$ cat src/rtl/timekeep_pkg.sv
// Shared constants for the timekeeping chain: per-field widths, bounds and count direction.
package timekeep_pkg;

    localparam int SEC_W    = 6;
    localparam int MIN_W    = 6;
    localparam int HOUR_W   = 5;
    localparam int DAY_W    = 5;
    localparam int MON_W    = 4;
    localparam int YEAR_W   = 16;

    localparam int SEC_MAX  = 59;
    localparam int HOUR_MAX = 23;
    localparam int MON_MAX  = 12;
    localparam int DAY_MIN  = 1;
    localparam int MON_MIN  = 1;

    typedef enum logic {
        DIR_DOWN = 1'b0,
        DIR_UP   = 1'b1
    } dir_e;

endpackage

$ cat src/rtl/mod_counter_ext_if.sv
// Control and status bundle of one time-field counter; master drives requests, slave is the counter.
interface mod_counter_ext_if #(
    parameter int WIDTH = 16
);
    logic             enable;
    logic             up_down;
    logic             use_ext_max;
    logic [WIDTH-1:0] max_value;
    logic             load;
    logic [WIDTH-1:0] load_value;
    logic [WIDTH-1:0] count;
    logic             carry;
    logic             borrow;
    logic             tc;
    logic             load_err;

    modport master (
        output enable, up_down, use_ext_max, max_value, load, load_value,
        input  count, carry, borrow, tc, load_err
    );

    modport slave (
        input  enable, up_down, use_ext_max, max_value, load, load_value,
        output count, carry, borrow, tc, load_err
    );
endinterface

$ cat src/rtl/mod_counter_clamp.sv
// Effective bound selection and load-value range clamp for mod_counter_ext (purely combinational).
module mod_counter_clamp #(
    parameter int WIDTH       = 16,
    parameter int MIN_VALUE   = 0,
    parameter int DEFAULT_MAX = 59
) (
    input  logic             i_use_ext_max,
    input  logic [WIDTH-1:0] i_max_value,
    input  logic [WIDTH-1:0] i_load_value,
    output logic [WIDTH-1:0] o_bound,
    output logic [WIDTH-1:0] o_load_value,
    output logic             o_load_err
);
    localparam logic [WIDTH-1:0] MIN_V = WIDTH'(MIN_VALUE);
    localparam logic [WIDTH-1:0] MAX_V = WIDTH'(DEFAULT_MAX);

    logic [WIDTH-1:0] w_raw_bound;
    logic             w_bound_low;
    logic             w_load_low;
    logic             w_load_high;

    assign w_raw_bound = i_use_ext_max ? i_max_value : MAX_V;

    // A zero minimum can never be undershot; skipping the compare avoids a constant-false expression.
    if (MIN_VALUE == 0) begin : g_min_zero
        assign w_bound_low = 1'b0;
        assign w_load_low  = 1'b0;
    end else begin : g_min_nonzero
        assign w_bound_low = w_raw_bound < MIN_V;
        assign w_load_low  = i_load_value < MIN_V;
    end

    assign o_bound      = w_bound_low ? MIN_V : w_raw_bound;
    assign w_load_high  = i_load_value > o_bound;
    assign o_load_value = w_load_low  ? MIN_V :
                          w_load_high ? o_bound : i_load_value;
    assign o_load_err   = w_load_low | w_load_high;
endmodule

$ cat src/rtl/mod_counter_ext.sv
// Up/down time-field counter with runtime bound, clamped load, pulse flags and lookahead terminal count.
module mod_counter_ext
    import timekeep_pkg::*;
#(
    parameter int WIDTH       = 16,
    parameter int MIN_VALUE   = 0,
    parameter int DEFAULT_MAX = 59,
    parameter int RESET_VALUE = MIN_VALUE
) (
    input logic              clk,
    input logic              rst,
    mod_counter_ext_if.slave bus
);
    localparam logic [WIDTH-1:0] MIN_V   = WIDTH'(MIN_VALUE);
    localparam logic [WIDTH-1:0] RESET_V = WIDTH'(RESET_VALUE);

    logic [WIDTH-1:0] r_count;
    logic             r_carry;
    logic             r_borrow;
    logic             r_load_err;

    logic [WIDTH-1:0] w_bound;
    logic [WIDTH-1:0] w_load_clamped;
    logic             w_load_err;
    logic             w_up;
    logic             w_at_top;
    logic             w_at_bottom;
    logic             w_above_bound;
    logic [WIDTH-1:0] w_next_count;
    logic             w_next_carry;
    logic             w_next_borrow;
    logic             w_next_load_err;

    mod_counter_clamp #(
        .WIDTH       (WIDTH),
        .MIN_VALUE   (MIN_VALUE),
        .DEFAULT_MAX (DEFAULT_MAX)
    ) u_clamp (
        .i_use_ext_max (bus.use_ext_max),
        .i_max_value   (bus.max_value),
        .i_load_value  (bus.load_value),
        .o_bound       (w_bound),
        .o_load_value  (w_load_clamped),
        .o_load_err    (w_load_err)
    );

    assign w_up          = (bus.up_down == DIR_UP);
    assign w_at_top      = r_count >= w_bound;
    assign w_at_bottom   = r_count <= MIN_V;
    assign w_above_bound = r_count > w_bound;

    // Lookahead so a downstream stage steps on the same edge as this one wraps.
    assign bus.tc = bus.enable & (w_up ? w_at_top : w_at_bottom);

    always_comb begin
        w_next_count    = r_count;
        w_next_carry    = 1'b0;
        w_next_borrow   = 1'b0;
        w_next_load_err = 1'b0;
        if (bus.load) begin
            w_next_count    = w_load_clamped;
            w_next_load_err = w_load_err;
        end else if (bus.enable) begin
            if (w_up) begin
                if (w_at_top) begin
                    w_next_count = MIN_V;
                    w_next_carry = 1'b1;
                end else begin
                    w_next_count = r_count + 1'b1;
                end
            end else begin
                // Below-minimum wraps to the bound; above a lowered bound only saturates.
                if (w_at_bottom) begin
                    w_next_count  = w_bound;
                    w_next_borrow = 1'b1;
                end else if (w_above_bound) begin
                    w_next_count  = w_bound;
                end else begin
                    w_next_count  = r_count - 1'b1;
                end
            end
        end
    end

    always_ff @(posedge clk) begin
        if (rst) begin
            r_count    <= RESET_V;
            r_carry    <= 1'b0;
            r_borrow   <= 1'b0;
            r_load_err <= 1'b0;
        end else begin
            r_count    <= w_next_count;
            r_carry    <= w_next_carry;
            r_borrow   <= w_next_borrow;
            r_load_err <= w_next_load_err;
        end
    end

    assign bus.count    = r_count;
    assign bus.carry    = r_carry;
    assign bus.borrow   = r_borrow;
    assign bus.load_err = r_load_err;
endmodule
$ cat src/flat_wrapper.sv
// flat-port wrapper written by rule: the top's interface ports become plain ports
module mod_counter_ext_flat import timekeep_pkg::*;
#(
    parameter int WIDTH       = 16,
    parameter int MIN_VALUE   = 0,
    parameter int DEFAULT_MAX = 59,
    parameter int RESET_VALUE = MIN_VALUE
)
  (clk, rst, bus_enable, bus_up_down, bus_use_ext_max, bus_max_value, bus_load, bus_load_value, bus_count, bus_carry, bus_borrow, bus_tc, bus_load_err);
  mod_counter_ext_if #(.WIDTH(WIDTH)) bus_i ();
  input logic clk;
  input logic rst;
  input wire logic [$bits(bus_i.enable)-1:0] bus_enable;
  input wire logic [$bits(bus_i.up_down)-1:0] bus_up_down;
  input wire logic [$bits(bus_i.use_ext_max)-1:0] bus_use_ext_max;
  input wire logic [$bits(bus_i.max_value)-1:0] bus_max_value;
  input wire logic [$bits(bus_i.load)-1:0] bus_load;
  input wire logic [$bits(bus_i.load_value)-1:0] bus_load_value;
  output wire logic [$bits(bus_i.count)-1:0] bus_count;
  output wire logic [$bits(bus_i.carry)-1:0] bus_carry;
  output wire logic [$bits(bus_i.borrow)-1:0] bus_borrow;
  output wire logic [$bits(bus_i.tc)-1:0] bus_tc;
  output wire logic [$bits(bus_i.load_err)-1:0] bus_load_err;
  assign bus_i.enable = bus_enable;
  assign bus_i.up_down = bus_up_down;
  assign bus_i.use_ext_max = bus_use_ext_max;
  assign bus_i.max_value = bus_max_value;
  assign bus_i.load = bus_load;
  assign bus_i.load_value = bus_load_value;
  assign bus_count = bus_i.count;
  assign bus_carry = bus_i.carry;
  assign bus_borrow = bus_i.borrow;
  assign bus_tc = bus_i.tc;
  assign bus_load_err = bus_i.load_err;
  mod_counter_ext #(.WIDTH(WIDTH), .MIN_VALUE(MIN_VALUE), .DEFAULT_MAX(DEFAULT_MAX), .RESET_VALUE(RESET_VALUE)) u_core (.clk(clk), .rst(rst), .bus(bus_i));
endmodule
$ cat config.mk
export PLATFORM = ihp-sg13g2
export DESIGN_NAME = mod_counter_ext_flat
export DESIGN_NICKNAME = d
export VERILOG_FILES = /design/src/rtl/timekeep_pkg.sv /design/src/rtl/mod_counter_ext_if.sv /design/src/rtl/mod_counter_clamp.sv /design/src/rtl/mod_counter_ext.sv /design/src/flat_wrapper.sv
export SDC_FILE = /design/constraint.sdc
export NUM_CORES = 1
export LEC_CHECK = 0
export BUFFER_PORTS_ARGS = -buffer_cell sg13g2_buf_4
export CAP_MARGIN = 20
export CORE_MARGIN = 20
export CORE_UTILIZATION = 56
export DETAILED_ROUTE_END_ITERATION = 10
export PLACE_DENSITY = 0.78
export SYNTH_ARGS = -nofsm -noshare
export SYNTH_HDL_FRONTEND = slang
export SYNTH_HIERARCHICAL = 1
export SYNTH_SLANG_ARGS = --single-unit
$ cat constraint.sdc
create_clock -name clk -period 2.4 [get_ports clk]
set_input_delay 0.12 -clock clk [delete_from_list [all_inputs] [get_ports clk]]
set_output_delay 0.12 -clock clk [all_outputs]
set_load 0.02 [all_outputs]
Word level (Yosys, flattened, before mapping)
Cells that the tools add are included.

Flip-flop bits (word level): 19. Input port bits: 38. Output and inout bits: 20. Logic and storage cells: 29.

Add/sub/neg operators: 2. Magnitude comparators: 4. Muxes and demuxes: 11. Bitwise gates (word level): 4. Reductions and logical operators: 4.

Operators with widths (number): $mux 16 (8); $gt 16x16->1 (2); $add 16x1->16 const B (1); $ge 16x16->1 (1); $le 16x1->1 const B (1); $sub 16x1->16 const B (1); $reduce_or 4->1 (2); $mux 1 (3); $not 1->1 (3); $reduce_bool 2->1 (1); $reduce_or 2->1 (1); $and 1x1->1 (1).

Depth between registers and ports, before layout
Gate-level depths: netlist (run 1).

Word-level depth: 7. Gate-level depth with buffers: 17. Gate-level depth less buffers: 14.

Cells and area by module
The synthesis (run 1) kept the hierarchy.

By module, submodules not included: mod_counter_ext (times used 1, cells an instance 341, area an instance 4076.8 um^2, sequential area each 930.8 um^2); mod_counter_clamp (times used 1, cells an instance 147, area an instance 1585.6 um^2, sequential area each 0.0 um^2).

Least setup slack after synthesis (run 1)
OpenSTA, ideal clock, no wires.

Path type: input-to-reg. From: in bus_use_ext_max. To: reg u_core.r_count[11], in the netlist u_core/bus.count[11]. Setup time: 0.125 ns. Data arrival time: 1.735 ns. Required time: 2.275 ns. Slack: 0.541 ns. Cell stages on the path: 15. Path buffers: 3. Cells stage by stage: buf_8 > inv_2 > nor2_1 > a221oi_1 > and4_1 > nor3_1 > a221oi_1 > buf_4 > buf_16 > mux2_1 > inv_1 > a21oi_1 > and2_1 > a221oi_1 > o21ai_1.

Elaborated cells on any way between the ends: 11. Those cells by class: order compare: 3; mux: 8.

RTL lines: start, declared (line flat_wrapper.sv:15) `input wire logic [$bits(bus_i.use_ext_max)-1:0] bus_use_ext_max;`; $mux 16 (line mod_counter_clamp.sv:22) `assign w_raw_bound = i_use_ext_max ? i_max_value : MAX_V;`; net u_core.w_bound[12] (line mod_counter_ext.sv:22) `logic [WIDTH-1:0] w_bound;`; $gt 16x16->1 (line mod_counter_clamp.sv:34) `assign w_load_high = i_load_value > o_bound;`; net u_core.w_load_err (line mod_counter_ext.sv:24) `logic w_load_err;`; $mux 16 (line mod_counter_clamp.sv:36) `w_load_high ? o_bound : i_load_value;`; net u_core.w_load_clamped[11] (line mod_counter_ext.sv:23) `logic [WIDTH-1:0] w_load_clamped;`; $mux 16 (line mod_counter_ext.sv:60) `if (bus.load) begin`; end signal, assigned (line mod_counter_ext.sv:92) `r_count <= w_next_count;`; end, declared (line mod_counter_ext.sv:17) `logic [WIDTH-1:0] r_count;`.

The timed path passes the listed nets, and every way through them passes these cells. The select of a mux whose other input is x is not followed. A chain may end at the register's enable or synchronous reset.

Worst setup path after layout (run 1)
From: reg u_core.r_count[3], in the netlist u_core/bus.count[3]. To: reg u_core.r_count[4], in the netlist u_core/bus.count[4].

Cells in the longest elaborated chain, start to end: 6. Elaborated cells on any way between the ends: 11. Those cells by class: add/sub: 2; order compare: 3; mux: 6.

Ends and longest elaborated chain: $sub 16x1->16 or $gt 16x16->1 (tied branches) (line mod_counter_ext.sv:79, mod_counter_ext.sv:50); $mux 16 (line mod_counter_ext.sv:76) `end else if (w_above_bound) begin`; $mux 16 (line mod_counter_ext.sv:73) `if (w_at_bottom) begin`; $mux 16 * (line mod_counter_ext.sv:64) `if (w_up) begin`; $mux 16 * (line mod_counter_ext.sv:63) `end else if (bus.enable) begin`; $mux 16 * (line mod_counter_ext.sv:60).

Mark *: on every way between the ends. The rest lies on a longest branch, timed or not. The select of a mux whose other input is x is not followed.

==> results of run 1 <==
power groups by stage:
stage	registers, mW	clock network (mW)	logic (mW)
after floorplan	0.505	0	0.418
after global placement	0.505	0	0.557
after detailed placement	0.506	0	0.567
after CTS	0.501	0.161	0.569
after global routing	0.505	0.173	0.628
final	0.501	0.158	0.578
layout make-up:
| cell class | instances | area (um^2) | share of cell area (%) |
|---|---|---|---|
| clock inverters | 1 | 5.44 | 0.0820 |
| clock buffers | 5 | 72.6 | 1.09 |
| flip-flops and latches | 19 | 931 | 14.0 |
| tie cells | 19 | 138 | 2.08 |
| multi-input cells | 407 | 4200 | 63.3 |
| repair buffers | 97 | 1120 | 16.8 |
| inverters | 31 | 171 | 2.57 |
worst register-to-register path: stages, from the launching register on:
cell      delay (ns)
dfrbpq_1        0.27
or4_1           0.30
nor4_2          0.20
nand3_1         0.19
or2_1           0.22
nand4_1         0.08
o21ai_1         0.14
buf_1           0.19
mux2_1          0.17
nand3_1         0.09
a21oi_1         0.13
stage by stage:
step,utilization (%),hold slack (ns),worst slack (ns)
3_3_place_gp,69.2,0.309,0.288
5_1_grt,70.0,0.114,0.122
2_1_floorplan,-,0.214,0.541
3_5_place_dp,69.2,0.313,0.248
6_report,70.0,0.123,0.287
4_1_cts,70.0,0.113,0.332
per-layer routing:
metal | track usage, % | vias to the layer above | wire length [um]
Metal5 | 0 | - | 24
Metal4 | 0.143 | 2 | 696
Metal3 | 16.8 | 144 | 6880
Metal2 | 22.9 | 1695 | 6570
Metal1 | - | 1901 | -
cells in the mapped netlist, drive strengths merged:
| cell type | number |
|---|---|
| a21o | 7 |
| a21oi | 26 |
| a221oi | 15 |
| a22oi | 8 |
| and2 | 18 |
| and3 | 8 |
| and4 | 5 |
| buf | 30 |
| dfrbpq | 19 |
| inv | 31 |
| mux2 | 28 |
| nand2 | 40 |
| nand2b | 33 |
| nand3 | 21 |
| nand3b | 3 |
| nand4 | 9 |
| nor2 | 32 |
| nor2b | 21 |
| nor3 | 17 |
| nor4 | 14 |
| o21ai | 63 |
| or2 | 12 |
| or3 | 1 |
| or4 | 5 |
| tiehi | 1 |
| xnor2 | 11 |
| xor2 | 10 |
sequential cells by signal, summed over array words and instances, names as in the netlist:
| register | flops |
|---|---|
| u_core/bus.borrow | 1 |
| u_core/bus.carry | 1 |
| u_core/bus.count | 16 |
| u_core/bus.load_err | 1 |
cells by family after synthesis:
group	count (synthesis)	share of synthesized area, %
AO/OA/AOI/OAI	119	21.2
XOR/XNOR	21	5.38
buffers and inverters	61	9.23
AND/OR/NAND/NOR	239	38.6
flip-flops	19	16.4
multiplexers	28	8.97
other	1	0.128
final timing paths:
kind | startpoint | endpoint | slack, ns | cells past startpoint
setup / recovery | u_core/bus.count[3] | u_core/bus.count[4] | 0.29 | 10
hold / removal | bus_up_down | u_core/bus.carry | 0.12 | 2
setup reg to reg | u_core/bus.count[3] | u_core/bus.count[4] | 0.29 | 10
hold reg to reg | u_core/bus.count[7] | u_core/bus.count[7] | 0.38 | 2
==> impl_metrics.yaml, run 1 <==
layout:
  final_common_cell: "o21ai_1"
  nets: 618
  layout-drive-gt1-share_pct: 11.1
  syn2layout_area_growth_pct: 17.2
  n_fill_cell: 519
  fin_cells: 579
  design_area_um2: 6640
  num_antenna_cells: 0
  final_cell_mix: "63 x o21ai_1, 62 x buf_4, 40 x buf_1, 40 x nand2_1, 33 x nand2b_1"
cts:
  cts_resized: 0
  cts_max_level: 2
  root_buffer: "buf_4"
  cts_tree: "done"
  cts_hold_buffers: 0
  cts.sinks: 19
  numCtsBuffers: 5
  postCtsSetupRepairBufs: 0
  max-clock-path-buffers: 2
  cts.clk_slew.worst_paths_ns: 0.05
  worstSkewPairLatency_ns: 0.19
critical_path:
  crit_path_max_fanout: 8
  crit_required_ns: 2.45
  crit_buf_inv: 1
  cp_slowest_stage_delay_ns: 0.30
  critPathCaptureType: "register"
  path_cells: "or4_1 -> nor4_2 -> nand3_1 -> or2_1 -> nand4_1 -> o21ai_1 -> buf_1 -> mux2_1 -> nand3_1 -> a21oi_1"
  path_class: "reg -> reg"
  worst_path_most_repeated_cell: "nand3_1"
  cp.arrival_ns: 2.16
  cp_top_family: "simple AND/OR/NAND/NOR gates"
  cp-start-kind: "register"
  crit_slowest_cell: "or4_1"
route:
  routed_via_density: 6.46
  ant_nets: 0
  routed_wl_um: 14200
  drt_iter0_markers: 255
  wl_per_cell_um: 24.5
  vias: 3742
  drc: 0
  first_pass_iters: 4
sta:
  fmax_mhz: 473
  maxSlewHeadroom_pct: 77.3
  rsz0062_at_grt: "no"
  slew_violations: 0
  final-setup-viol-count: 0
  fin_setup_tns_ns: 0
  drv_fanout: 0
  fin_worst_skew_ns: 0.00983
  min_period_over_period_pct: 88.0
  min_period_ns: 2.11
  worst_pin_slew_ns: 0.570
  hold_viol: 0
floorplan:
  core_um2: 9480
  die_area_um2: 19800
  rows: 25
  fp.dieW_um: 141
  pin_count: 58
  die_h_um: 141
  taps: 0
  start_util_pct: 59.7
placement:
  placed_area_um2: 6560
  routabilityCongestion: 0.548
  dpl.cell_count: 573
  portBuffers: 57
  place_hpwl_um: 11700
global_routing:
  grt_use_total_pct: 9.78
  antenna_found_initial: 0
  grt_pass1_wl_um: 22400
  grt_max_degree: 9
  grt-ovfl-total: 0
  grt_pass1_vias: 3668
power:
  irDropWorstVdd_v: 0.00298
  p_int_mw: 0.814
  power_density_nw_per_um2: 186
  share_comb_of_total_power_pct: 46.7
  clkPwrFrac_pct: 12.8
  pwr-share-seq_pct: 40.5
  switching_share_pct: 34.2
  netSwitchingPower_mw: 0.423
  total_power_mw: 1.24
  p_leak_nw: 208
synthesis:
  yosysTopAreaCellShare_pct: 16.4
  ys_types: 33
  synth-seq-area-share_pct: 16.4
  synth_area_per_cell_um2: 11.6
  netlist_instances: 488
  ys_ff_latch: 19
  ys_warn_count: 5
  netlist_area_um2: 5660
  synthTopCellsByArea: "dfrbpq_1 16%, o21ai_1 10%, mux2_1 9.0%, nand2b_1 5.3%, nand2_1 5.1%"
  yosysTopAreaCell: "dfrbpq_1"
flow_run:
  cap_violations: 0
status:
  status: "completed"
hold_path:
  hp-class: "in -> reg"
No activity file was read; power rests on OpenSTA's default activity.
==> inputs of run 2 (changes only) <==
Settings changed: ABC_AREA from default to 1, CORE_MARGIN 20 to default, CTS_BUF_LIST from default to sg13g2_buf_4 sg13g2_buf_8, PLACE_DENSITY 0.78 to 0.79.
==> run 2 against run 1 <==
Wire length is 16% lower. Sequential cell count stayed put. Setup slack worse by 0.014 ns. Global-route usage is 0.17 points higher. Cell count is 0.17% lower. Power is 8.9% lower. Cell area is 9.2% lower. Register-to-register slack hardly changed. Combinational power is 18% lower. Clock skew hardly changed. Largest power group is now registers.
==> impl_metrics.yaml, run 2 <==
floorplan:
  die_area_um2: 16700
  core_um2: 8490
  rows: 24
  fp.dieW_um: 129
  taps: 0
  die_h_um: 129
  pin_count: 58
  start_util_pct: 58.5
synthesis:
  synth_flop_cell: "dfrbpq_1"
  synth_xor_area_share_pct: 4.68
  synth_commonest_cells: "97 x nand2_1, 66 x inv_1, 46 x a21oi_1"
  yosysTopAreaCellShare_pct: 18.7
  ys_warn_count: 5
  yosysTopAreaCell: "dfrbpq_1"
  netlist_instances: 483
  synthTopCellsByArea: "dfrbpq_1 19%, nand2_1 14%, a21oi_1 8.4%, nand3_1 8.2%, inv_1 7.2%"
  yosysMostFrequentCell: "nand2_1"
  synth_comb_area_leader: "simple AND/OR/NAND/NOR gates"
  synthSimpleGateAreaFrac_pct: 46.6
  synth_compound_area_share_pct: 18.7
  synth_area_per_cell_um2: 10.3
  ys_ff_latch: 19
  synthMuxAreaShare_pct: 0
  netlist_area_um2: 4970
  ys_types: 32
  synth-seq-area-share_pct: 18.7
cts:
  postCtsSetupRepairBufs: 0
  cts_hold_buffers: 0
  cts.clk_slew.worst_paths_ns: 0.04
  root_buffer: "buf_4"
  cts_tree: "done"
  numCtsBuffers: 5
  max-clock-path-buffers: 2
  cts_resized: 0
  cts_max_level: 2
  cts.sinks: 19
  worstSkewPairLatency_ns: 0.19
power:
  clkPwrFrac_pct: 14.0
  pwr-share-seq_pct: 43.7
  netSwitchingPower_mw: 0.393
  share_comb_of_total_power_pct: 42.2
  irDropWorstVdd_v: 0.00331
  p_int_mw: 0.734
  switching_share_pct: 34.8
  power_density_nw_per_um2: 187
  p_leak_nw: 181
critical_path:
  critPathCaptureType: "register"
  crit_required_ns: 2.46
  crit_path_max_fanout: 8
  crit_buf_inv: 1
  regToRegSetupSlack_ns: 0.27
  path_cells: "nor2_2 -> nand4_1 -> nor3_2 -> nand4_1 -> nor3_2 -> nand4_1 -> nand2_2 -> nand2_2 -> buf_1 -> nand2_1 -> nand3_1 -> nand2_1 -> nand2_1 -> a21oi_1"
  crit_slowest_cell: "dfrbpq_1"
  cp_slowest_stage_delay_ns: 0.26
  cp_top_family: "simple AND/OR/NAND/NOR gates"
  path_class: "reg -> reg"
  cp-start-kind: "register"
  cp.arrival_ns: 2.19
global_routing:
  grt_pass1_vias: 3205
  antenna_found_initial: 0
  grt_pass1_wl_um: 18900
  grt_use_total_pct: 9.95
  grt_max_degree: 9
  grt-ovfl-total: 0
placement:
  place_hpwl_um: 9870
  dp_slack_ns: 0.313
  routabilityCongestion: 0.522
  portBuffers: 57
  dpl.cell_count: 572
sta:
  fin_worst_skew_ns: 0.00941
  maxSlewHeadroom_pct: 84.4
  min_period_ns: 2.13
  worst_pin_slew_ns: 0.390
  fin_setup_tns_ns: 0
  rsz0062_at_grt: "no"
  setup_ws_ns: 0.273
  min_period_over_period_pct: 88.6
  hold_viol: 0
  drv_fanout: 0
  fmax_mhz: 470
  final-setup-viol-count: 0
  slew_violations: 0
  holdWs_ns: 0.0760
status:
  status: "completed"
route:
  first_pass_iters: 4
  routed_via_density: 5.84
  ant_nets: 0
  wl_per_cell_um: 20.6
  drt_iter0_markers: 191
  vias: 3378
  routed_wl_um: 11900
  drc: 0
layout:
  nets: 617
  layout-drive-gt1-share_pct: 17.3
  largest_reg_flops: 16
  num_antenna_cells: 0
  final_cell_mix: "97 x nand2_1, 67 x inv_1, 62 x buf_4"
  syn2layout_area_growth_pct: 21.4
  fin_cells: 578
  final_common_cell: "nand2_1"
hold_path:
  hp-class: "in -> reg"
flow_run:
  cap_violations: 0
## run 2: worst reg2reg max path, stage by stage (launching register included)
cell	delay, ns
dfrbpq_1	0.26
nor2_2	0.13
nand4_1	0.18
nor3_2	0.21
nand4_1	0.21
nor3_2	0.18
nand4_1	0.21
nand2_2	0.09
nand2_2	0.10
buf_1	0.15
nand2_1	0.06
nand3_1	0.08
nand2_1	0.04
nand2_1	0.05
a21oi_1	0.06
## run 2: power groups by stage
stage,combinational (mW),sequential [mW],clock [mW]
6_report,0.476,0.493,0.158
5_1_grt,0.524,0.496,0.175
4_1_cts,0.471,0.493,0.163
3_5_place_dp,0.468,0.498,0
3_3_place_gp,0.460,0.498,0
2_1_floorplan,0.310,0.507,0
## run 2: worst paths after layout
kind                        from                  end  cells past startpoint
max          u_core/bus.count[1]  u_core/bus.count[1]                     14
min                          rst    u_core/bus.borrow                      2
max reg2reg  u_core/bus.count[1]  u_core/bus.count[1]                     14
min reg2reg  u_core/bus.count[8]  u_core/bus.count[8]                      2
## run 2: cells by family (layout without fill, tap and decap cells)
kind of cell / count (synthesis) / in the layout
AOI/OAI and AO/OA: 95 / 95
xor gates and xnor gates: 16 / 16
buffers and inverters: 81 / 158
DFF: 19 / 19
other: 1 / 19
and+or+nand+nor: 271 / 271
## run 2: metrics by stage
stage	power [mW]	instance area, um^2	util [%]
after floorplan	0.817	5100	-
after global placement	0.958	5950	70.1
after detailed placement	0.967	5950	70.1
after CTS	1.13	6030	71.0
after global routing	1.20	6030	71.0
final	1.13	6030	71.0
## run 2: cell type report
class	count	area, um^2
Fill cell	478	2460
Timing Repair Buffer	84	1030
Multi-Input combinational cell	382	3480
Tie cell	19	138
Clock inverter	1	5.44
Inverter	68	377
Clock buffer	5	72.6
Sequential cell	19	931
## run 2: layer usage
layer / wire [um] / GRT usage (%)
Metal5: 5 / 0
Metal4: 1090 / 0.891
Metal3: 4820 / 14.5
Metal2: 6000 / 25.9
==> inputs of run 3 (changes only) <==
Clock period 2.4 ns to 2.1 ns, I/O delays scaled along.
==> run 3 against run 2 <==
Global-route usage rose by 0.56 points. Critical endpoint unchanged. Via count is essentially flat. Clock power rose by 17%. Largest cell class unchanged. Hold slack worse by 0.020 ns. First-iteration DRC count rose by 9.4%. Sequential cell count is the same. Count of clock-buffer cells in the layout unchanged. Cell area grew 1.0%. Maximum frequency increased by 10%.
==> impl_metrics.yaml, run 3 (synthesis results as in run 2) <==
status:
  status: "completed"
route:
  wl_metal2_um: 6310
  first_pass_iters: 4
  vias: 3375
  dr_wl_metal3_um: 5150
  ant_nets: 0
  drc: 0
  drt_iter0_markers: 209
  routed_wl_um: 12400
  wl_per_cell_um: 21.3
  routed_via_density: 5.78
  dr_wl_metal4_um: 974
placement:
  dp_slack_ns: 0.0844
  portBuffers: 57
  routabilityCongestion: 0.519
  place_hpwl_um: 10400
power:
  irDropWorstVdd_v: 0.00267
  p_leak_nw: 175
  power_density_nw_per_um2: 214
hold_path:
  min_to: "u_core/bus.borrow"
  holdCritStartpoint: "rst"
  hp-class: "in -> reg"
  min_delay_path_depth: 2
layout:
  layout-drive-gt1-share_pct: 17.8
  final_common_cell: "nand2_1"
  num_antenna_cells: 0
  nets: 623
  n_fill_cell: 504
  largest_reg_flops: 16
  final_cell_mix: "97 x nand2_1, 66 x inv_1, 62 x buf_4"
  syn2layout_area_growth_pct: 22.6
critical_path:
  regToRegSetupSlack_ns: 0.17
  r2r-start: "u_core/bus.count[1]"
  critPathCaptureType: "register"
  crit_required_ns: 2.17
  cp.arrival_ns: 2.01
  reg2reg_to: "u_core/bus.count[1]"
  path_class: "reg -> reg"
  crit_path_max_fanout: 8
  cp-start-kind: "register"
  ff2ff_path_depth: 15
cts:
  numCtsBuffers: 5
  cts.clk_slew.worst_paths_ns: 0.05
  root_buffer: "buf_4"
  cts_tree: "done"
  cts.sinks: 19
  worstSkewPairLatency_ns: 0.19
  max-clock-path-buffers: 2
  cts_max_level: 2
sta:
  min_period_ns: 1.93
  worst_pin_slew_ns: 0.363
  fin_setup_tns_ns: 0
  slew_violations: 0
  final-setup-viol-count: 0
  hold_viol: 0
  maxSlewHeadroom_pct: 85.5
  drv_fanout: 0
  fmax_mhz: 518
  rsz0062_at_grt: "no"
  min_period_over_period_pct: 92.0
  setup_ws_ns: 0.168
  fin_worst_skew_ns: 0.00871
floorplan:
  taps: 0
  start_util_pct: 58.5
  die_h_um: 129
  pin_count: 58
  rows: 24
  fp.dieW_um: 129
  core_um2: 8490
  die_area_um2: 16700
flow_run:
  cap_violations: 0
global_routing:
  grt_max_degree: 9
  grt-ovfl-total: 0
  metal4_usage_pct: 0.833
  grt_pass1_wl_um: 19900
  grt_pass1_vias: 3294
  grt_use_total_pct: 10.5
  busiest_layer: "Metal2"
  grt_util_metal2_pct: 26.9
  antenna_found_initial: 0
  grt_util_metal3_pct: 15.8
[run 3: cell type report]
type / count / area, um^2 / area share (%)
tie cells: 19 / 138 / 2.26
inverters: 68 / 379 / 6.23
clock inverters: 1 / 5.44 / 0.0894
repair buffers: 90 / 1070 / 17.6
multi-input cells: 382 / 3490 / 57.4
clock buffers: 5 / 72.6 / 1.19
flip-flops and latches: 19 / 931 / 15.3
[run 3: where the power goes]
group          switching (mW)  internal [mW]
clock                  0.0955         0.0893
combinational           0.330          0.225
sequential             0.0349          0.529
[run 3: metrics by stage]
step                      hold WS [ns]  instance area (um^2)  total power [mW]  utilization (%)  std cells
after floorplan                  0.163                  5100             0.934                -        501
after global placement           0.251                  5990              1.10             70.5        577
after detailed placement         0.252                  5990              1.11             70.5        577
after CTS                       0.0492                  6070              1.30             71.4        583
after global routing            0.0434                  6090              1.38             71.7        584
final                           0.0558                  6090              1.30             71.7        584
[run 3: worst max-delay path, cell delays in order (launching register included)]
cell      delay (ns)
dfrbpq_1        0.26
nor2_2          0.13
nand4_1         0.11
buf_2           0.11
nor3_2          0.10
nand4_1         0.16
nor3_2          0.11
nand4_1         0.19
nand2_2         0.09
nand2_2         0.09
buf_1           0.16
nand2_1         0.06
nand3_1         0.08
nand2_1         0.05
nand2_1         0.05
a21oi_1         0.06
[run 3: layer usage]
layer,vias to the layer above,part of all wire [%]
Metal5,-,0
Metal4,0,7.8
Metal3,135,41
Metal2,1467,51
Metal1,1773,-
[run 3: how the worst max path moves through the flow]
stage,end,cells past startpoint,slack [ns],start
3_3_place_gp,u_core/bus.count[15],11,0.13,u_core/bus.count[1]
6_report,u_core/bus.count[1],15,0.17,u_core/bus.count[1]
5_1_grt,u_core/bus.count[1],15,0.01,u_core/bus.count[1]
3_5_place_dp,u_core/bus.count[1],21,0.08,bus_use_ext_max
2_1_floorplan,u_core/bus.count[7],13,0.23,u_core/bus.count[0]
4_1_cts,u_core/bus.count[15],11,0.12,u_core/bus.count[1]
[run 3: repair_timing]
| item | in CTS | in global routing |
|---|---|---|
| endpoints found under the setup margin | 0 | 4 |
| setup buffers | 0 | 1 |
| gates resized for setup | 0 | 3 |
| hold buffers | 0 | 0 |
